This design was run with modified .lib files in place of the original ASAP7 PDK's. Gate delays, capacitances and power were changed (see the excerpt below), so these are not the results of the original ASAP7. The PDK's .lef, .gds and wire RC files are unchanged.

`src/rtl/uart_io_ctrl.sv`:
```
// uart_io_ctrl: bridges exec byte read/write requests to a UART serializer/deserializer
// through TX and RX FIFOs, with one pending request per direction and sticky error flags.
module uart_io_ctrl #(
    parameter int unsigned TX_DEPTH = 16,
    parameter int unsigned RX_DEPTH = 16,
    localparam int unsigned TX_AW = $clog2(TX_DEPTH),
    localparam int unsigned RX_AW = $clog2(RX_DEPTH),
    localparam int unsigned TX_LW = TX_AW + 1,
    localparam int unsigned RX_LW = RX_AW + 1
) (
    input  logic             clk,
    input  logic             rst,
    input  logic             uart_wenable,
    input  logic [31:0]      uart_wd,
    output logic             uart_wdone,
    input  logic             uart_renable,
    output logic [31:0]      uart_rd,
    output logic             uart_rdone,
    output logic [7:0]       tx_data,
    output logic             tx_start,
    input  logic             tx_busy,
    input  logic [7:0]       rx_data,
    input  logic             rx_valid,
    output logic [TX_LW-1:0] tx_level,
    output logic [RX_LW-1:0] rx_level,
    output logic             rx_overrun,
    output logic             req_err
);

    typedef enum logic [1:0] {
        TX_IDLE   = 2'd0,
        TX_LOAD   = 2'd1,
        TX_ACTIVE = 2'd2
    } tx_state_e;

    tx_state_e        tx_state_q, tx_state_d;

    logic [7:0]       tx_mem_q [TX_DEPTH];
    logic [TX_AW-1:0] tx_wr_ptr_q, tx_wr_ptr_d;
    logic [TX_AW-1:0] tx_rd_ptr_q, tx_rd_ptr_d;
    logic [TX_LW-1:0] tx_level_q, tx_level_d;
    logic             wpend_q, wpend_d;
    logic [7:0]       wpend_data_q, wpend_data_d;

    logic [7:0]       rx_mem_q [RX_DEPTH];
    logic [RX_AW-1:0] rx_wr_ptr_q, rx_wr_ptr_d;
    logic [RX_AW-1:0] rx_rd_ptr_q, rx_rd_ptr_d;
    logic [RX_LW-1:0] rx_level_q, rx_level_d;
    logic             rpend_q, rpend_d;

    logic             wdone_q, wdone_d;
    logic             rdone_q, rdone_d;
    logic [31:0]      rd_q, rd_d;
    logic             tx_start_q, tx_start_d;
    logic [7:0]       tx_data_q, tx_data_d;
    logic             overrun_q, overrun_d;
    logic             err_q, err_d;

    logic             tx_full, tx_empty, tx_pop, tx_push, wr_new;
    logic [7:0]       tx_push_data, tx_head;
    logic             rx_full, rx_empty, rx_pop, rx_push, rd_new, rd_wait, rx_bypass;
    logic [7:0]       rx_head;
    logic             unused_wd_hi;

    assign unused_wd_hi = ^uart_wd[31:8];

    assign tx_head  = tx_mem_q[tx_rd_ptr_q];
    assign rx_head  = rx_mem_q[rx_rd_ptr_q];
    assign tx_full  = (tx_level_q == TX_LW'(TX_DEPTH));
    assign tx_empty = (tx_level_q == '0);
    assign rx_full  = (rx_level_q == RX_LW'(RX_DEPTH));
    assign rx_empty = (rx_level_q == '0);

    // TX side: drain pop frees a slot in the same cycle for a new or pending push
    assign tx_pop       = (tx_state_q == TX_IDLE) && !tx_empty && !tx_busy;
    assign wr_new       = uart_wenable && !wpend_q;
    assign tx_push      = (wpend_q || wr_new) && (!tx_full || tx_pop);
    assign tx_push_data = wpend_q ? wpend_data_q : uart_wd[7:0];

    // RX side: a waiting read takes the incoming byte directly, bypassing the FIFO
    assign rd_new    = uart_renable && !rpend_q;
    assign rx_pop    = rd_new && !rx_empty;
    assign rd_wait   = rpend_q || (rd_new && rx_empty);
    assign rx_bypass = rd_wait && rx_valid;
    assign rx_push   = rx_valid && !rx_bypass && (!rx_full || rx_pop);

    // Next-state and registered-output logic for both paths and the drain FSM
    always_comb begin
        tx_state_d   = tx_state_q;
        tx_wr_ptr_d  = tx_wr_ptr_q;
        tx_rd_ptr_d  = tx_rd_ptr_q;
        tx_level_d   = tx_level_q;
        wpend_d      = wpend_q;
        wpend_data_d = wpend_data_q;
        rx_wr_ptr_d  = rx_wr_ptr_q;
        rx_rd_ptr_d  = rx_rd_ptr_q;
        rx_level_d   = rx_level_q;
        rpend_d      = rpend_q;
        wdone_d      = 1'b0;
        rdone_d      = 1'b0;
        rd_d         = rd_q;
        tx_start_d   = 1'b0;
        tx_data_d    = tx_data_q;
        overrun_d    = overrun_q;
        err_d        = err_q;

        unique case (tx_state_q)
            TX_IDLE: begin
                if (tx_pop) begin
                    tx_state_d = TX_LOAD;
                    tx_start_d = 1'b1;
                    tx_data_d  = tx_head;
                end
            end
            TX_LOAD: begin
                if (tx_busy) begin
                    tx_state_d = TX_ACTIVE;
                end
            end
            TX_ACTIVE: begin
                if (!tx_busy) begin
                    tx_state_d = TX_IDLE;
                end
            end
            default: tx_state_d = TX_IDLE;
        endcase

        if (tx_pop) begin
            tx_rd_ptr_d = tx_rd_ptr_q + TX_AW'(1);
        end
        if (tx_push) begin
            tx_wr_ptr_d = tx_wr_ptr_q + TX_AW'(1);
            wpend_d     = 1'b0;
            wdone_d     = 1'b1;
        end else if (wr_new) begin
            wpend_d      = 1'b1;
            wpend_data_d = uart_wd[7:0];
        end
        if (tx_push && !tx_pop) begin
            tx_level_d = tx_level_q + TX_LW'(1);
        end else if (tx_pop && !tx_push) begin
            tx_level_d = tx_level_q - TX_LW'(1);
        end

        if (rx_pop) begin
            rx_rd_ptr_d = rx_rd_ptr_q + RX_AW'(1);
            rdone_d     = 1'b1;
            rd_d        = {24'h0, rx_head};
        end else if (rx_bypass) begin
            rdone_d = 1'b1;
            rd_d    = {24'h0, rx_data};
        end
        rpend_d = rd_wait && !rx_bypass;
        if (rx_push) begin
            rx_wr_ptr_d = rx_wr_ptr_q + RX_AW'(1);
        end
        if (rx_push && !rx_pop) begin
            rx_level_d = rx_level_q + RX_LW'(1);
        end else if (rx_pop && !rx_push) begin
            rx_level_d = rx_level_q - RX_LW'(1);
        end
        if (rx_valid && !rx_bypass && !rx_push) begin
            overrun_d = 1'b1;
        end

        if ((uart_wenable && wpend_q) || (uart_renable && rpend_q)) begin
            err_d = 1'b1;
        end
    end

    always_ff @(posedge clk) begin
        if (rst) begin
            tx_state_q   <= TX_IDLE;
            tx_wr_ptr_q  <= '0;
            tx_rd_ptr_q  <= '0;
            tx_level_q   <= '0;
            wpend_q      <= 1'b0;
            wpend_data_q <= '0;
            rx_wr_ptr_q  <= '0;
            rx_rd_ptr_q  <= '0;
            rx_level_q   <= '0;
            rpend_q      <= 1'b0;
            wdone_q      <= 1'b0;
            rdone_q      <= 1'b0;
            rd_q         <= '0;
            tx_start_q   <= 1'b0;
            tx_data_q    <= '0;
            overrun_q    <= 1'b0;
            err_q        <= 1'b0;
        end else begin
            tx_state_q   <= tx_state_d;
            tx_wr_ptr_q  <= tx_wr_ptr_d;
            tx_rd_ptr_q  <= tx_rd_ptr_d;
            tx_level_q   <= tx_level_d;
            wpend_q      <= wpend_d;
            wpend_data_q <= wpend_data_d;
            rx_wr_ptr_q  <= rx_wr_ptr_d;
            rx_rd_ptr_q  <= rx_rd_ptr_d;
            rx_level_q   <= rx_level_d;
            rpend_q      <= rpend_d;
            wdone_q      <= wdone_d;
            rdone_q      <= rdone_d;
            rd_q         <= rd_d;
            tx_start_q   <= tx_start_d;
            tx_data_q    <= tx_data_d;
            overrun_q    <= overrun_d;
            err_q        <= err_d;
        end
    end

    // FIFO storage needs no reset; occupancy is tracked by the pointers and levels
    always_ff @(posedge clk) begin
        if (!rst && tx_push) begin
            tx_mem_q[tx_wr_ptr_q] <= tx_push_data;
        end
        if (!rst && rx_push) begin
            rx_mem_q[rx_wr_ptr_q] <= rx_data;
        end
    end

    assign uart_wdone = wdone_q;
    assign uart_rdone = rdone_q;
    assign uart_rd    = rd_q;
    assign tx_start   = tx_start_q;
    assign tx_data    = tx_data_q;
    assign tx_level   = tx_level_q;
    assign rx_level   = rx_level_q;
    assign rx_overrun = overrun_q;
    assign req_err    = err_q;

endmodule

```
`config.mk`:
```
export PLATFORM = asap7
export DESIGN_NAME = uart_io_ctrl
export DESIGN_NICKNAME = d
export VERILOG_FILES = /design/src/rtl/uart_io_ctrl.sv
export SDC_FILE = /design/constraint.sdc
export NUM_CORES = 1
export LEC_CHECK = 0
export ABC_AREA = 1
export BUFFER_PORTS_ARGS = -buffer_cell BUFx4_ASAP7_75t_R
export CAP_MARGIN = 20
export CORE_MARGIN = 3
export CORE_UTILIZATION = 50
export CORNER = TC
export DETAILED_ROUTE_END_ITERATION = 6
export PLACE_DENSITY = 0.74
export SLEW_MARGIN = 0
export SYNTH_ARGS = -nofsm -noshare
export SYNTH_HDL_FRONTEND = slang
export SYNTH_SLANG_ARGS = --single-unit
export TC_NLDM_LIB_FILES = /design/modified/asap7sc7p5t_AO_RVT_TT_nldm_211120.lib /design/modified/asap7sc7p5t_INVBUF_RVT_TT_nldm_220122.lib /design/modified/asap7sc7p5t_OA_RVT_TT_nldm_211120.lib /design/modified/asap7sc7p5t_SIMPLE_RVT_TT_nldm_211120.lib /design/modified/asap7sc7p5t_SEQ_RVT_TT_nldm_220123.lib
```
`constraint.sdc`:
```
# times in ps, capacitances in fF
create_clock -name clk -period 590 [get_ports clk]
set_clock_uncertainty 15 [all_clocks]
set_input_delay 88.5 -clock clk [delete_from_list [all_inputs] [get_ports clk]]
set_output_delay 88.5 -clock clk [all_outputs]
set_load 2 [all_outputs]
```
`asap7_excerpts/config.mk`:
```
# Some lines of asap7/config.mk
# The design's config.mk overrides what is set with ?=.
export DONT_USE_CELLS          = *x1p*_ASAP7* *xp*_ASAP7*
export DONT_USE_CELLS          += SDF* ICG*
export MIN_ROUTING_LAYER       ?= M2
export MIN_CLK_ROUTING_LAYER   ?= M4
export MAX_ROUTING_LAYER       ?= M7
```
`asap7_excerpts/tech.lef`:
```
# Some lines of asap7/lef/asap7_tech_1x_201209.lef
LAYER M2
  TYPE ROUTING ;
  DIRECTION HORIZONTAL ;
  WIDTH 0.018 ;
  PITCH 0.045 0.036 ;
END M2
LAYER M3
  TYPE ROUTING ;
  DIRECTION VERTICAL ;
  PITCH 0.036 ;
  WIDTH 0.018 ;
END M3
LAYER M4
  TYPE ROUTING ;
  DIRECTION HORIZONTAL ;
  PITCH 0.048 ;
  WIDTH 0.024 ;
END M4
LAYER M5
  TYPE ROUTING ;
  DIRECTION VERTICAL ;
  PITCH 0.048 ;
  WIDTH 0.024 ;
END M5
LAYER M6
  TYPE ROUTING ;
  DIRECTION HORIZONTAL ;
  PITCH 0.064 ;
  WIDTH 0.032 ;
END M6
LAYER M7
  TYPE ROUTING ;
  DIRECTION VERTICAL ;
  PITCH 0.064 ;
  WIDTH 0.032 ;
  TYPE ROUTING ;
  DIRECTION VERTICAL ;
END M7
# Some lines of asap7/lef/asap7sc7p5t_28_R_1x_220121a.lef
SITE asap7sc7p5t
  CLASS CORE ;
  SIZE 0.054 BY 0.270 ;
END asap7sc7p5t
```
`asap7_excerpts/setRC.tcl`:
```
# Some lines of asap7/setRC.tcl
# kohm/um and fF/um, for estimates until the routed wires are extracted.
set_layer_rc -layer M2 -resistance 4.62311E-02 -capacitance 1.84542E-01
set_layer_rc -layer M3 -resistance 3.63251E-02 -capacitance 1.53955E-01
set_layer_rc -layer M4 -resistance 2.03083E-02 -capacitance 1.89434E-01
set_layer_rc -layer M5 -resistance 1.93005E-02 -capacitance 1.71593E-01
set_layer_rc -layer M6 -resistance 1.18619E-02 -capacitance 1.76146E-01
set_layer_rc -layer M7 -resistance 1.25311E-02 -capacitance 1.47030E-01
set_wire_rc -signal -resistance 3.23151E-02 -capacitance 1.73323E-01
set_wire_rc -clock -resistance 5.13971E-02 -capacitance 1.44549E-01
```
`asap7_excerpts/modified/cells.lib`:
```
/* modified .lib: these are not the original PDK's values */
/* Excerpt of the modified library that the flow read. Cells: for some kinds of gate, the type with
   the most total area after synthesis of the first run. It also covers part of the worst setup path
   after layout of the first run. Some of that path's arcs have their delay table, with only the
   index points near the path's slews and loads. Further tables are examples, with their first few
   index points only. Units and nominal conditions, the same in each file, are given once. Other
   cells, attributes and tables are omitted. */
/* /design/modified/asap7sc7p5t_AO_RVT_TT_nldm_211120.lib (modified) */
library (asap7sc7p5t_AO_RVT_TT_nldm_211120) {
  delay_model : table_lookup;
  capacitive_load_unit (1,ff);
  leakage_power_unit : "1pW";
  time_unit : "1ps";
  voltage_unit : "1V";
  nom_voltage : 0.7;
  lu_table_template (delay_template_7x7_x1) {
    variable_1 : input_net_transition;
    variable_2 : total_output_net_capacitance;
  }
  power_lut_template (power_template_7x7_x1) {
    variable_1 : input_transition_time;
    variable_2 : total_output_net_capacitance;
  }
  cell (AO21x1_ASAP7_75t_R) {
    area : 0.08748;
    leakage_power () {
      value : 166.226;
    }
    pin (Y) {
      direction : output;
      function : "(A1 * A2) + (B)";
      timing () {
        related_pin : "A1";
        timing_sense : positive_unate;
        timing_type : combinational;
        cell_rise (delay_template_7x7_x1) {
          index_1 ("5, 10, 20");
          index_2 ("0.72, 1.44");
          values ( \
            "15.6505, 18.7223", \
            "16.6904, 19.7607", \
            "18.6007, 21.6742" \
          );
        }
      }
      internal_power () {
        related_pin : "B";
        when : "(!A1 * !A2)";
        rise_power (power_template_7x7_x1) {
          index_1 ("5, 10, 20");
          index_2 ("0.72, 1.44, 2.88");
          values ( \
            "0.0626646, 0.0651781, 0.0672359", \
            "0.0600854, 0.0624569, 0.0645904", \
            "0.0575583, 0.059557, 0.0622492" \
          );
        }
      }
    }
    pin (A1) {
      direction : input;
      capacitance : 0.695031;
    }
    pin (A2) {
      direction : input;
      capacitance : 0.712525;
    }
    pin (B) {
      direction : input;
      capacitance : 0.713421;
    }
  }
}
/* /design/modified/asap7sc7p5t_INVBUF_RVT_TT_nldm_220122.lib (modified) */
library (asap7sc7p5t_INVBUF_RVT_TT_nldm_211120) {
  lu_table_template (delay_template_7x7_x1) {
    variable_1 : input_net_transition;
    variable_2 : total_output_net_capacitance;
  }
  cell (BUFx2_ASAP7_75t_R) {
    area : 0.0729;
    leakage_power () {
      value : 162.347;
    }
    pin (Y) {
      direction : output;
      function : "A";
    }
    pin (A) {
      direction : input;
      capacitance : 0.550307;
    }
  }
  cell (BUFx3_ASAP7_75t_R) {
    area : 0.08748;
    pin (Y) {
      direction : output;
      function : "A";
      timing () {
        related_pin : "A";
        timing_sense : positive_unate;
        timing_type : combinational;
        cell_fall (delay_template_7x7_x1) {
          index_1 ("40, 80, 160, 320");
          index_2 ("11.52, 23.04, 46.08");
          values ( \
            "29.1919, 38.1138, 55.8659", \
            "35.7269, 44.7364, 62.4957", \
            "44.7245, 53.8756, 71.6596", \
            "57.2028, 66.516, 84.1882" \
          );
        }
      }
    }
    pin (A) {
      direction : input;
      capacitance : 0.648478;
    }
  }
  cell (INVx1_ASAP7_75t_R) {
    area : 0.04374;
    leakage_power () {
      value : 39.9039;
    }
    pin (Y) {
      direction : output;
      function : "!A";
      timing () {
        related_pin : "A";
        timing_sense : negative_unate;
        timing_type : combinational;
        cell_rise (delay_template_7x7_x1) {
          index_1 ("5, 10, 20, 40");
          index_2 ("0.72, 1.44, 2.88, 5.76, 11.52, 23.04");
          values ( \
            "7.52879, 10.727, 16.9773, 29.4034, 54.1633, 103.643", \
            "9.4823, 12.6613, 18.8711, 31.3244, 56.0712, 105.484", \
            "12.6366, 16.6428, 23.0694, 35.3787, 59.9956, 109.552", \
            "17.102, 22.5615, 30.7773, 43.5585, 68.1392, 117.5" \
          );
        }
      }
    }
    pin (A) {
      direction : input;
      capacitance : 0.595131;
    }
  }
}
/* /design/modified/asap7sc7p5t_OA_RVT_TT_nldm_211120.lib (modified) */
library (asap7sc7p5t_OA_RVT_TT_nldm_211120) {
  lu_table_template (delay_template_7x7_x1) {
    variable_1 : input_net_transition;
    variable_2 : total_output_net_capacitance;
  }
  cell (OAI21x1_ASAP7_75t_R) {
    area : 0.11664;
    leakage_power () {
      value : 105.064;
    }
    pin (Y) {
      direction : output;
      function : "(!A1 * !A2) + (!B)";
      timing () {
        related_pin : "A1";
        timing_sense : negative_unate;
        timing_type : combinational;
        cell_rise (delay_template_7x7_x1) {
          index_1 ("5, 10, 20");
          index_2 ("0.72, 1.44, 2.88");
          values ( \
            "11.0548, 14.1041, 20.1558", \
            "12.678, 15.7579, 21.8478", \
            "16.0449, 19.2846, 25.3957" \
          );
        }
      }
    }
    pin (A1) {
      direction : input;
      capacitance : 1.45724;
    }
    pin (A2) {
      direction : input;
      capacitance : 1.24777;
    }
    pin (B) {
      direction : input;
      capacitance : 1.6384;
    }
  }
}
/* /design/modified/asap7sc7p5t_SIMPLE_RVT_TT_nldm_211120.lib (modified) */
library (asap7sc7p5t_SIMPLE_RVT_TT_nldm_211120) {
  lu_table_template (delay_template_7x7_x1) {
    variable_1 : input_net_transition;
    variable_2 : total_output_net_capacitance;
  }
  power_lut_template (power_template_7x7_x1) {
    variable_1 : input_transition_time;
    variable_2 : total_output_net_capacitance;
  }
  cell (AND3x1_ASAP7_75t_R) {
    area : 0.08748;
    leakage_power () {
      value : 126.958;
    }
    pin (Y) {
      direction : output;
      function : "(A * B * C)";
      timing () {
        related_pin : "B";
        timing_sense : positive_unate;
        timing_type : combinational;
        cell_rise (delay_template_7x7_x1) {
          index_1 ("40, 80, 160");
          index_2 ("0.72, 1.44");
          values ( \
            "31.7686, 35.8059", \
            "37.8975, 41.962", \
            "46.277, 50.5574" \
          );
        }
      }
    }
    pin (A) {
      direction : input;
      capacitance : 0.719501;
    }
    pin (B) {
      direction : input;
      capacitance : 0.674678;
    }
    pin (C) {
      direction : input;
      capacitance : 0.673794;
    }
  }
  cell (FAx1_ASAP7_75t_R) {
    area : 0.20412;
    leakage_power () {
      value : 235.53;
    }
    pin (CON) {
      direction : output;
      function : "(!A * !B) + (!A * !CI) + (!B * !CI)";
      timing () {
        related_pin : "A";
        timing_sense : negative_unate;
        timing_type : combinational;
        cell_rise (delay_template_7x7_x1) {
          index_1 ("5, 10");
          index_2 ("0.72, 1.44, 2.88");
          values ( \
            "15.1549, 19.6005, 28.4431", \
            "16.4172, 20.9052, 29.737" \
          );
        }
      }
    }
    pin (SN) {
      direction : output;
      function : "(A * B * !CI) + (A * !B * CI) + (!A * B * CI) + (!A * !B * !CI)";
    }
    pin (A) {
      direction : input;
      capacitance : 1.82696;
    }
    pin (B) {
      direction : input;
      capacitance : 1.99671;
    }
    pin (CI) {
      direction : input;
      capacitance : 1.49446;
    }
  }
  cell (NAND2x1_ASAP7_75t_R) {
    area : 0.08748;
    leakage_power () {
      value : 99.4467;
    }
    pin (Y) {
      direction : output;
      function : "(!A) + (!B)";
      timing () {
        related_pin : "B";
        timing_sense : negative_unate;
        timing_type : combinational;
        cell_fall (delay_template_7x7_x1) {
          index_1 ("20, 40");
          index_2 ("0.72, 1.44");
          values ( \
            "5.92516, 7.6031", \
            "7.48415, 9.80154" \
          );
        }
      }
      internal_power () {
        related_pin : "B";
        rise_power (power_template_7x7_x1) {
          index_1 ("5, 10");
          index_2 ("0.72, 1.44, 2.88");
          values ( \
            "0.131849, 0.137093, 0.141341", \
            "0.126662, 0.130771, 0.135524" \
          );
        }
      }
    }
    pin (A) {
      direction : input;
      capacitance : 1.0595;
    }
    pin (B) {
      direction : input;
      capacitance : 1.05965;
    }
  }
  cell (NOR2x1_ASAP7_75t_R) {
    area : 0.08748;
    leakage_power () {
      value : 89.4485;
    }
    pin (Y) {
      direction : output;
      function : "(!A * !B)";
      timing () {
        related_pin : "A";
        timing_sense : negative_unate;
        timing_type : combinational;
        cell_rise (delay_template_7x7_x1) {
          index_1 ("5, 10");
          index_2 ("0.72, 1.44");
          values ( \
            "6.64724, 8.65669", \
            "7.72415, 9.74946" \
          );
        }
      }
    }
    pin (A) {
      direction : input;
      capacitance : 1.30177;
    }
    pin (B) {
      direction : input;
      capacitance : 1.32233;
    }
  }
  cell (OR3x1_ASAP7_75t_R) {
    area : 0.08748;
    leakage_power () {
      value : 88.9079;
    }
    pin (Y) {
      direction : output;
      function : "(A) + (B) + (C)";
    }
    pin (A) {
      direction : input;
      capacitance : 0.550103;
    }
    pin (B) {
      direction : input;
      capacitance : 0.514348;
    }
    pin (C) {
      direction : input;
      capacitance : 0.514614;
    }
  }
  cell (OR4x1_ASAP7_75t_R) {
    area : 0.10206;
    pin (Y) {
      direction : output;
      function : "(A) + (B) + (C) + (D)";
      timing () {
        related_pin : "D";
        timing_sense : positive_unate;
        timing_type : combinational;
        cell_rise (delay_template_7x7_x1) {
          index_1 ("10, 20");
          index_2 ("1.44, 2.88");
          values ( \
            "14.9912, 19.5067", \
            "17.4407, 21.947" \
          );
        }
      }
    }
    pin (A) {
      direction : input;
      capacitance : 0.554443;
    }
    pin (B) {
      direction : input;
      capacitance : 0.513225;
    }
    pin (C) {
      direction : input;
      capacitance : 0.509433;
    }
    pin (D) {
      direction : input;
      capacitance : 0.527526;
    }
  }
  cell (TIELOx1_ASAP7_75t_R) {
    area : 0.04374;
    leakage_power () {
      value : 1.19202;
    }
    pin (L) {
      direction : output;
      function : "0";
    }
  }
  cell (XOR2x2_ASAP7_75t_R) {
    area : 0.16038;
    leakage_power () {
      value : 193.829;
    }
    pin (Y) {
      direction : output;
      function : "(A * !B) + (!A * B)";
      timing () {
        related_pin : "A";
        timing_sense : positive_unate;
        timing_type : combinational;
        when : "!B";
        cell_rise (delay_template_7x7_x1) {
          index_1 ("5, 10, 20");
          index_2 ("1.44, 2.88");
          values ( \
            "13.4384, 15.7175", \
            "14.1422, 16.4197", \
            "15.4471, 17.714" \
          );
        }
      }
    }
    pin (A) {
      direction : input;
      capacitance : 1.17867;
    }
    pin (B) {
      direction : input;
      capacitance : 1.2442;
    }
  }
}
/* /design/modified/asap7sc7p5t_SEQ_RVT_TT_nldm_220123.lib (modified) */
library (asap7sc7p5t_SEQ_RVT_TT_nldm_220123) {
  lu_table_template (delay_template_7x7) {
    variable_1 : input_net_transition;
    variable_2 : total_output_net_capacitance;
  }
  power_lut_template (passive_power_template_7x1) {
    variable_1 : input_transition_time;
  }
  cell (DFFHQNx1_ASAP7_75t_R) {
    area : 0.2916;
    leakage_power () {
      value : 245.819;
    }
    pin (QN) {
      direction : output;
      function : "IQN";
      timing () {
        related_pin : "CLK";
        timing_sense : non_unate;
        timing_type : rising_edge;
        cell_fall (delay_template_7x7) {
          index_1 ("5, 10, 20, 40");
          index_2 ("5.76, 11.52, 23.04, 46.08");
          values ( \
            "72.7986, 93.8429, 132.758, 209.136", \
            "74.572, 95.611, 134.544, 210.916", \
            "77.9118, 98.9582, 137.885, 214.25", \
            "83.6543, 104.716, 143.632, 220.002" \
          );
        }
      }
    }
    pin (CLK) {
      direction : input;
      capacitance : 0.640894;
      internal_power () {
        when : "(!D * !QN)";
        fall_power (passive_power_template_7x1) {
          index_1 ("5, 10");
          values ( \
            "0.355779, 0.353651" \
          );
        }
      }
    }
    pin (D) {
      direction : input;
      capacitance : 0.75441;
    }
    ff (IQN,IQNN) {
      clocked_on : "CLK";
      next_state : "!D";
    }
  }
}
```
Results with the modified .lib:
; ---- Cells and area after synthesis of the first run, for the excerpt's cell types
[synth_cell_usage]
columns = cell, count, total_area_um2
row1 = DFFHQNx1, 319, 93.020
row2 = AO21x1, 286, 25.019
row3 = NAND2x1, 197, 17.234
row4 = NOR2x1, 196, 17.146
row5 = OAI21x1, 111, 12.947
row6 = BUFx2, 107, 7.800
row7 = INVx1, 147, 6.430
row8 = AND3x1, 52, 4.549
row9 = OR3x1, 34, 2.974
row10 = OR4x1, 19, 1.939
row11 = XOR2x2, 5, 0.802
row12 = BUFx3, 5, 0.437
row13 = FAx1, 2, 0.408
row14 = TIELOx1, 1, 0.044
row15 = other types (19), 290, 37.806
row16 = total, 1771, 228.556

; ---- Slew, load and delay along the final worst setup path of the first run
; With extracted wires. A load is pins plus wire; the timer also models wire resistance, so a delay can differ from the table's value at that load.
[layout_launch]
path_type = register -> register
launch_clock_arrival_ps = 63.4
[layout_arcs]
columns = cell, pins, edge_in_out, wire_delay_in_ps, input_slew_ps, load_fF, cell_delay_ps
row1 = DFFHQNx1, CLK -> QN, rise -> fall, 0.0, 12.6, 13.60, 100.8
row2 = BUFx3, A -> Y, fall -> fall, 5.8, 114.2, 14.54, 39.2
row3 = INVx1, A -> Y, fall -> rise, 0.3, 31.7, 15.75, 82.2
row4 = BUFx3, A -> Y, rise -> rise, 1.8, 161.2, 15.69, 42.0
row5 = AND3x1, B -> Y, rise -> rise, 5.8, 43.7, 0.62, 31.8
row6 = OR4x1, D -> Y, rise -> rise, 0.0, 16.4, 1.98, 18.1
row7 = NAND3x1, A -> Y, rise -> fall, 0.3, 16.6, 1.33, 6.9
row8 = NAND3x1, B -> Y, fall -> rise, 0.1, 18.2, 1.38, 11.4
row9 = NAND2x1, B -> Y, rise -> fall, 0.2, 23.2, 0.65, 6.0
row10 = INVx1, A -> Y, fall -> rise, 0.0, 6.6, 0.91, 9.0
[layout_capture]
arrival_time_ps = 425.2
t_required_ps = 624.8
slack_ps = 199.6

Results with the modified .lib:
==> results.json, run 1 <==
{
  "rr_endpoint": "tx_data[0]",
  "crit_chain": "BUFx3 -> INVx1 -> BUFx3 -> AND3x1 -> OR4x1 -> NAND3x1 -> NAND3x1 -> NAND2x1 -> INVx1",
  "pin_count": 101,
  "status": "completed",
  "crit_arrival_ps": 425,
  "m3_length_um": 2080,
  "p_seq_frac": 0.352,
  "finalSetupViolCount": 0,
  "remaining_drc_errors": 0,
  "relSlewSlack": 0.105,
  "synth_top_cell_area_share": 0.407,
  "cp-start-kind": "flip-flop",
  "start_util": 0.509,
  "netlist_area_um2": 229,
  "syn_area_per_cell_um2": 0.129,
  "power_uw": 1870,
  "maxCapViolations": 0,
  "power_switching_uw": 838,
  "crit_path_max_incr_delay_ps": 101,
  "dp.cells": 1862,
  "hold_path.class": "input pin to flip-flop",
  "rows": 78,
  "grt-ovfl-total": 0,
  "fin_ws_ps": 200,
  "hold_depth": 2,
  "gr-usage-all-layers": 0.0644,
  "yosysUniqueCellTypes": 33,
  "p_per_area_mw_per_mm2": 7970,
  "drt_iter0_markers": 319,
  "grt_pass1_vias": 12905,
  "cts_buffer_depth": 3,
  "io_buffers": 52,
  "gp_congestion": 0.543,
  "drive_above_1_share": 0.161,
  "drtPass1Iterations": 5,
  "rsz0062_at_grt": "false",
  "cp-end-kind": "flip-flop",
  "final_common_cell": "DFFHQNx1",
  "fin_area_um2": 235,
  "die_x_um": 27.4,
  "ctsHoldBuffers": 0,
  "hpwl_um": 2810,
  "synthToLayoutAreaGrowth_pct": 2.72,
  "ys_seq_area_frac": 0.407,
  "antenna_left": 0,
  "coreArea_um2": 449,
  "tightest_slew_ps": 286,
  "place_ws_ps": 200,
  "cp_data_required_time_ps": 625,
  "wire_per_inst_um": 2.18,
  "dieArea_um2": 750,
  "leakage_uw": 0.221,
  "htreeDepth": 1,
  "n_antenna_cell": 0,
  "tritoncts": "done",
  "hold_viol_final": 0,
  "r2r_slack_ps": 200,
  "wl_m2_um": 1580,
  "n_fill_cell": 2192,
  "cts_setup_buffers": 0,
  "async_reset_ff_frac": 0,
  "multiInputGateArea_um2": 114,
  "comb_power_share": 0.373,
  "yosysWarnings": 1,
  "final-seq-area_um2": 93.1,
  "drt_wl_total_um": 4140,
  "vias": 13960,
  "cts_resized": 0,
  "path_clk_slew_ps": 13,
  "power.clock.fraction": 0.276,
  "fin_crit_sh": 0.662,
  "netSwitchingFraction": 0.448,
  "routed-wl-m4_um": 398,
  "reg2reg_from": "tx_rd_ptr_q[1]",
  "p_int_uw": 1030,
  "fin_cells": 1898,
  "min_to": "tx_state_q[1]",
  "ir_drop_uv": 3330,
  "r2r.worst_path.cells": 9,
  "cts_root_buffer": "BUFx8",
  "fp.dieH_um": 27.4,
  "placed_area_um2": 226,
  "cpMaxStageDelayCell": "DFFHQNx1",
  "final_cell_mix": "DFFHQNx1 (317), AO21x1 (286), NAND2x1 (197), NOR2x1 (196), INVx1 (146)",
  "hold_path_startpoint": "tx_busy",
  "cts_num_sinks": 319,
  "finalSetupTns_ps": 0,
  "synth_largest_area_cell": "DFFHQNx1",
  "grt_pass1_wl_um": 6550,
  "fmax_mhz": 2560,
  "slew_violations": 0,
  "netlist_instances": 1771,
  "clk_latency_ps": 65,
  "crit_fanout": 18,
  "yosys_most_used_dff": "DFFHQNx1",
  "synth_area_leaders": "DFFHQNx1 (41%), AO21x1 (11%), NAND2x1 (7.5%), NOR2x1 (7.5%), OAI21x1 (5.7%)",
  "grt_max_degree": 99,
  "nNetsFinal": 1776,
  "via_per_inst": 7.36,
  "numCtsBuffers": 20,
  "min_period_ps": 390,
  "crit_type": "flip-flop to flip-flop",
  "synth_seq_cells": 319
}
-- stage by stage --
stage / util / hold WS (ps)
2_1_floorplan: - / 39.2
3_3_place_gp: 0.504 / 40.5
3_5_place_dp: 0.504 / 41.8
4_1_cts: 0.523 / 28.2
5_1_grt: 0.523 / 28.9
6_report: 0.523 / 32.4
-- sequential cells by signal, indices dropped and copies added (netlist names), 5 cells and up, named ones only --
name          flops
rx_level          5
rx_mem_q        128
tx_data           8
tx_level          5
tx_mem_q        128
uart_rd           8
wpend_data_q      8
-- cell type report --
type / count / share of cell area
multi-input combinational: 1140 / 0.485
sequential: 319 / 0.396
clock buffer: 29 / 0.0332
inverter: 159 / 0.0310
timing repair buffer: 64 / 0.0276
tap: 156 / 0.0194
tie: 24 / 0.00447
clock inverter: 7 / 0.00323
-- power by group through the flow --
stage,registers (uW),logic (uW),clock network (uW)
final,658,698,515
after global routing,665,738,536
after CTS,659,703,519
after detailed placement,669,700,0
after global placement,667,695,0
after floorplan,653,627,0
-- how the worst max path moves through the flow --
stage             endpoint  depth (start not counted)  slack, ps            from
2_1_floorplan  rx_level[3]                         11        282     rx_level[2]
3_3_place_gp    tx_data[0]                          9        200  tx_rd_ptr_q[1]
3_5_place_dp    tx_data[0]                          9        200  tx_rd_ptr_q[1]
4_1_cts         tx_data[0]                          9        203  tx_rd_ptr_q[1]
5_1_grt         tx_data[0]                          9        184  tx_rd_ptr_q[1]
6_report        tx_data[0]                          9        200  tx_rd_ptr_q[1]
-- synthesized netlist by cell type, drive strengths merged (2+ instances only) --
master and count:
NAND3 54, OR4 19, BUF 152, XOR2 5, AND3 52, AOI21 18, OAI22 5, OR3 34
MAJ 3, AND2 2, INV 159, AO21 338, OAI21 111, OA21 12, OA211 42, FA 2
NAND2 203, DFFHQN 319, NOR2 236, OR2 2
-- per-layer routing --
layer | GRT usage | part of all wire | vias up
M3 | 0.137 | 0.50 | 605
M2 | 0.146 | 0.38 | 7610
M7 | 0 | 0 | -
M6 | 0 | 0 | 0
M4 | 0.0179 | 0.096 | 90
M1 | - | - | 5655
M5 | 0.00943 | 0.021 | 0
-- worst max-delay path: cells and delay by family, from the launching register on --
family                 cells  cell delay (ps)
buffers and inverters      4              172
and+or+nand+nor            5               74
DFF                        1              101
-- kinds of logic after synthesis --
family	share of synthesized area
AOI/OAI and AO/OA	0.229
xor gates and xnor gates	0.00351
adders and majority gates	0.00351
buffers and inverters	0.0949
DFF	0.407
other	0.000191
and+or+nand+nor	0.262
Note: power is estimated with default switching activity, not from simulation.
==> run 2: changes to the inputs <==
ABC_AREA = 0   (was 1)
clock period = 410 ps   (was 590 ps; I/O delays follow)
Results with the modified .lib:
==> run 2 against run 1 <==
  * Core utilization is 0.98 points higher
  * Setup slack worse by 170 ps
  * Die area is 0.47% lower
  * Non-clock buffer count is 29 higher
  * Fmax is 1.8% higher
  * Register-to-register slack worse by 170 ps
  * Worst hold slack worse by 29 ps
  * Via count is 8.3% higher
  * First-iteration DRC count is 24% higher
  * Largest cell class unchanged
==> results.json, run 2 <==
{
  "maxCapViolations": 0,
  "crit_arrival_ps": 428,
  "cp-start-kind": "flip-flop",
  "io_buffers": 52,
  "cp-end-kind": "flip-flop",
  "yosysUniqueCellTypes": 38,
  "die_x_um": 27.3,
  "dieArea_um2": 746,
  "clk_latency_ps": 64,
  "drt_wl_total_um": 4590,
  "reg.largest.list": "rx_mem_q x128, tx_mem_q x128",
  "drt_iter0_markers": 396,
  "status": "completed",
  "fin_crit_sh": 0.935,
  "fp.dieH_um": 27.3,
  "ctsHoldBuffers": 0,
  "m3_length_um": 2350,
  "hold_path_startpoint": "rx_valid",
  "tritoncts": "done",
  "grt_pass1_vias": 13537,
  "synth_largest_area_cell": "DFFHQNx1",
  "post-synth-top-count-cell": "DFFHQNx1",
  "r2r.worst_path.cells": 9,
  "remaining_drc_errors": 0,
  "synth_top_cells_by_count": "DFFHQNx1 (319), NAND2x1 (209), INVx1 (184)",
  "grt-ovfl-total": 0,
  "hpwl_um": 3120,
  "path_clk_slew_ps": 14,
  "gp_congestion": 0.581,
  "cts_resized": 0,
  "async_reset_ff_frac": 0,
  "coreArea_um2": 448,
  "crit_type": "flip-flop to flip-flop",
  "r2r_slack_ps": 26,
  "final_cell_mix": "DFFHQNx1 (316), NAND2x1 (209), INVx1 (183), AND3x1 (168), OA211x2 (150)",
  "hold_ws_ps": 3.85,
  "htreeDepth": 1,
  "gr-usage-all-layers": 0.0719,
  "cts_num_sinks": 319,
  "finalSetupViolCount": 0,
  "syn_area_per_cell_um2": 0.127,
  "antenna_left": 0,
  "cts_root_buffer": "BUFx8",
  "grt_max_degree": 74,
  "final_common_cell": "DFFHQNx1",
  "yosysWarnings": 1,
  "synthToLayoutAreaGrowth_pct": 5.03,
  "routed-wl-m4_um": 380,
  "slew_violations": 0,
  "rr_endpoint": "tx_level[3]",
  "wl_m2_um": 1690,
  "leakage_uw": 0.250,
  "hold_viol_final": 0,
  "cts_buffer_depth": 3,
  "rsz0062_at_grt": "false",
  "synth_seq_cells": 319,
  "start_util": 0.507,
  "cp_data_required_time_ps": 455,
  "hold_depth": 3,
  "numCtsBuffers": 20,
  "min_to": "rpend_q",
  "pin_count": 101,
  "utilization": 0.532,
  "netlist_instances": 1792,
  "fmax_mhz": 2610,
  "ir_drop_uv": 5870,
  "rows": 78,
  "via_per_inst": 7.85,
  "reg2reg_from": "tx_level[0]",
  "ys_seq_area_frac": 0.409,
  "p_per_area_mw_per_mm2": 10300,
  "tightest_slew_ps": 196,
  "netlist_area_um2": 227,
  "wire_per_inst_um": 2.38,
  "synth_top_cell_area_share": 0.409,
  "drive_above_1_share": 0.239,
  "hold_path.class": "input pin to flip-flop",
  "vias": 15112,
  "grt_pass1_wl_um": 7120,
  "cts_setup_buffers": 0,
  "min_period_ps": 384,
  "yosys_most_used_dff": "DFFHQNx1",
  "crit_fanout": 9,
  "finalSetupTns_ps": 0,
  "nNetsFinal": 1804,
  "relSlewSlack": 0.388,
  "drtPass1Iterations": 4,
  "synth_area_leaders": "DFFHQNx1 (41%), NAND2x1 (8.0%), OA211x2 (7.7%), AOI21x1 (6.8%), AND3x1 (6.5%)",
  "n_antenna_cell": 0
}
==> run 2: changes by cell type after synthesis, moves of 59 or more <==
cell and delta:
AND3x1 +116, NOR2x1 -122, BUFx2 +59, OA211x2 +108
AOI21x1 +115, AO21x1 -158, OAI21x1 -81
==> run 2: how the worst max path moves through the flow <==
stage / cells past startpoint / start / slack (ps) / endpoint
2_1_floorplan: 10 / tx_level[2] / 43 / tx_level[3]
3_3_place_gp: 9 / tx_level[0] / 34 / tx_level[3]
3_5_place_dp: 9 / tx_level[0] / 28 / tx_level[3]
4_1_cts: 9 / tx_level[0] / 29 / tx_level[3]
5_1_grt: 9 / tx_level[0] / 17 / tx_level[3]
6_report: 9 / tx_level[0] / 26 / tx_level[3]
==> run 2: layout make-up <==
| cell class | instances | area, um^2 |
|---|---|---|
| fill | 2195 | 209 |
| multi-input combinational | 1113 | 113 |
| sequential | 319 | 93.1 |
| timing repair buffer | 93 | 9.30 |
| clock buffer | 31 | 8.92 |
| inverter | 185 | 8.14 |
| tap | 156 | 4.55 |
| tie | 24 | 1.05 |
| clock inverter | 4 | 0.656 |
==> run 2: worst max-delay path, cell delays in order (launching register included) <==
cell      delay [ps]
DFFHQNx1          82
AND4x2            59
INVx1             23
OA211x2           55
MAJx2             29
FAx1              28
INVx1             16
AND3x1            25
AO21x1            24
AO21x1            21
==> run 2: kinds of logic after synthesis <==
group | count (synthesis) | synth area share
and+or+nand+nor | 595 | 0.236
AOI/OAI and AO/OA | 502 | 0.250
buffers and inverters | 359 | 0.0934
DFF | 319 | 0.409
xor gates and xnor gates | 12 | 0.00847
adders and majority gates | 4 | 0.00295
other | 1 | 0.000193
==> run 2: through the flow <==
step                      instances  power [uW]  cell area, um^2  worst slack (ps)
after floorplan                1815        1530              228              42.7
after global placement         1890        1660              229              34.2
after detailed placement       1890        1670              229              28.0
after CTS                      1925        2470              239              29.1
after global routing           1925        2540              239              16.5
final                          1925        2460              239              26.5
==> run 2: where the power goes <==
part           internal, uW  switching, uW  total (uW)
registers               707            133         840
logic                   320            496         817
clock network           399            408         806
total                  1430           1040        2460
==> run 2: routing by layer <==
metal / track usage / part of all wire / vias up
M5: 0.0163 / 0.038 / 0
M6: 0 / 0 / 0
M2: 0.162 / 0.37 / 8282
M3: 0.154 / 0.51 / 780
M7: 0 / 0 / -
M1: - / - / 5930
M4: 0.0142 / 0.083 / 120
==> run 3: changes to the inputs <==
CAP_MARGIN = not set   (was 20)
MAX_ROUTING_LAYER = M5   (was not set)
PLACE_DENSITY = 0.76   (was 0.74)
clock period = 317 ps   (was 410 ps; I/O delays follow)
Results with the modified .lib:
==> run 3 against run 2 <==
  * The run now ends with setup timing unresolved
  * Design area rose by 2.8%
  * Sequential share of layout area fell by 1.1 points
  * First-iteration DRC count rose by 27%
  * Register-to-register slack got worse by 27 ps
  * Clock power rose by 17%
==> results.json, run 3 (same netlist as run 2, synthesis figures left out) <==
{
  "vias": 15436,
  "multiInputGateArea_um2": 113,
  "power_switching_uw": 1370,
  "p_seq_frac": 0.332,
  "cp-end-kind": "flip-flop",
  "fin_area_um2": 245,
  "drive_above_1_share": 0.273,
  "cpMaxStageDelayCell": "DFFHQNx1",
  "hpwl_um": 3130,
  "p_int_uw": 1820,
  "comb_power_share": 0.373,
  "power_uw": 3190,
  "grt_max_degree": 74,
  "hold_path.class": "input pin to flip-flop",
  "finalSetupViolCount": 1,
  "failed_checks": "setup timing",
  "cp_common_cell": "BUFx3",
  "nNetsFinal": 1879,
  "cts_buffer_depth": 3,
  "cts_num_sinks": 319,
  "clk_latency_ps": 65,
  "io_buffers": 52,
  "synthToLayoutAreaGrowth_pct": 7.97,
  "final_cell_mix": "DFFHQNx1 (316), NAND2x1 (209), INVx1 (182), AND3x1 (163), OA211x2 (150)",
  "drtPass1Iterations": 4,
  "gr-usage-all-layers": 0.0914,
  "grt_pass1_wl_um": 7010,
  "top_usage_layer": "M2",
  "ir_drop_uv": 7210,
  "cts_root_buffer": "BUFx8",
  "utilization": 0.547,
  "path_clk_slew_ps": 14,
  "drt_iter0_markers": 502,
  "fin_crit_sh": 1.00,
  "remaining_drc_errors": 0,
  "hold_ws_ps": 2.90,
  "globalRoutem2Util": 0.173,
  "wire_per_inst_um": 2.31,
  "dp.cells": 1936,
  "p_per_area_mw_per_mm2": 13000,
  "leakage_uw": 0.264,
  "tritoncts": "done",
  "grt_pass1_vias": 13610,
  "htreeDepth": 1,
  "crit_path_max_incr_delay_ps": 60,
  "dieArea_um2": 746,
  "grt_use_m4": 0.0166,
  "rows": 78,
  "final-seq-area_um2": 93.1,
  "grt-ovfl-total": 0,
  "coreArea_um2": 448,
  "die_x_um": 27.3,
  "power.clock.fraction": 0.295,
  "slew_violations": 0,
  "n_fill_cell": 2145,
  "drt_wl_total_um": 4620,
  "rsz0062_at_grt": "true",
  "fin_ws_ps": -0.299,
  "hold_viol_final": 0,
  "crit_chain": "BUFx3 -> AND4x2 -> BUFx3 -> OA31x2 -> BUFx3 -> AOI211x1 -> BUFx3 -> BUFx4f -> AND3x1 -> AOI21x1",
  "numCtsBuffers": 19,
  "final_common_cell": "DFFHQNx1",
  "cp-start-kind": "flip-flop",
  "routed-wl-m4_um": 553,
  "fp.dieH_um": 27.3,
  "start_util": 0.507,
  "fmax_mhz": 3150,
  "netSwitchingFraction": 0.430,
  "cp_top_family": "buffers and inverters",
  "via_per_inst": 7.72,
  "pin_count": 101,
  "relSlewSlack": 0.469,
  "crit_fanout": 18,
  "reg.largest.list": "rx_mem_q x128, tx_mem_q x128",
  "fin_cells": 2000,
  "cp_data_required_time_ps": 350,
  "placed_area_um2": 234,
  "n_antenna_cell": 0,
  "maxCapViolations": 0,
  "wl_m2_um": 1790,
  "status": "complete, but fails checks",
  "tightest_slew_ps": 170,
  "worst-path-buf-inv": 5,
  "m3_length_um": 2190,
  "crit_type": "flip-flop to flip-flop",
  "m3_usage": 0.139,
  "min_period_ps": 317,
  "crit_arrival_ps": 351,
  "antenna_left": 0,
  "gp_congestion": 0.608
}
==> run 3: final cells by class <==
cell class | count | share of cell area
well taps | 156 | 0.0185
inverters | 185 | 0.0332
flip-flops and latches | 319 | 0.379
repair buffers | 169 | 0.0687
tie cells | 24 | 0.00428
multi-input cells | 1113 | 0.462
clock buffers | 25 | 0.0285
clock inverters | 9 | 0.00476
==> run 3: power groups by stage <==
| stage | clock, uW | sequential, uW | combinational, uW |
|---|---|---|---|
| 6_report | 943 | 1060 | 1190 |
| 5_1_grt | 975 | 1070 | 1250 |
| 4_1_cts | 947 | 1060 | 1160 |
| 3_5_place_dp | 0 | 1080 | 1160 |
| 3_3_place_gp | 0 | 1080 | 1150 |
| 2_1_floorplan | 0 | 1060 | 929 |
==> run 3: worst paths after layout <==
kind | start | endpoint | slack (ps) | cells past startpoint
setup reg to reg | tx_level[2] | tx_mem_q[7][4] | -0.3 | 10
hold reg to reg | tx_mem_q[5][0] | tx_mem_q[5][0] | 40 | 1
hold / removal | rx_data[4] | rx_mem_q[9][4] | 3 | 3
setup / recovery | tx_level[2] | tx_mem_q[7][4] | -0.3 | 10
==> run 3: tightest hold or removal path, cell delays in order <==
cell and delay, ps:
BUFx4 24, NAND2x1 11, OAI21x1 9
==> run 3: repair_timing <==
item                                    4_1_cts  5_1_grt
resized for setup                             0       17
setup buffers                                 0       10
hold endpoints to repair                     10        2
endpoints found under the setup margin        0       78
hold buffers                                 13        2
==> run 3: through the flow <==
step / setup WS (ps) / TNS [ps]
after floorplan: -39.3 / -221
final: -0.299 / -0.299
after CTS: 1.73 / 0
after detailed placement: 1.06 / 0
after global routing: -6.53 / -132
after global placement: 1.71 / 0
==> run 3: layer usage <==
layer	vias to the layer above	part of all wire
M3	831	0.47
M5	0	0.019
M6	0	0
M4	71	0.12
M7	-	0
M1	6080	-
M2	8454	0.39
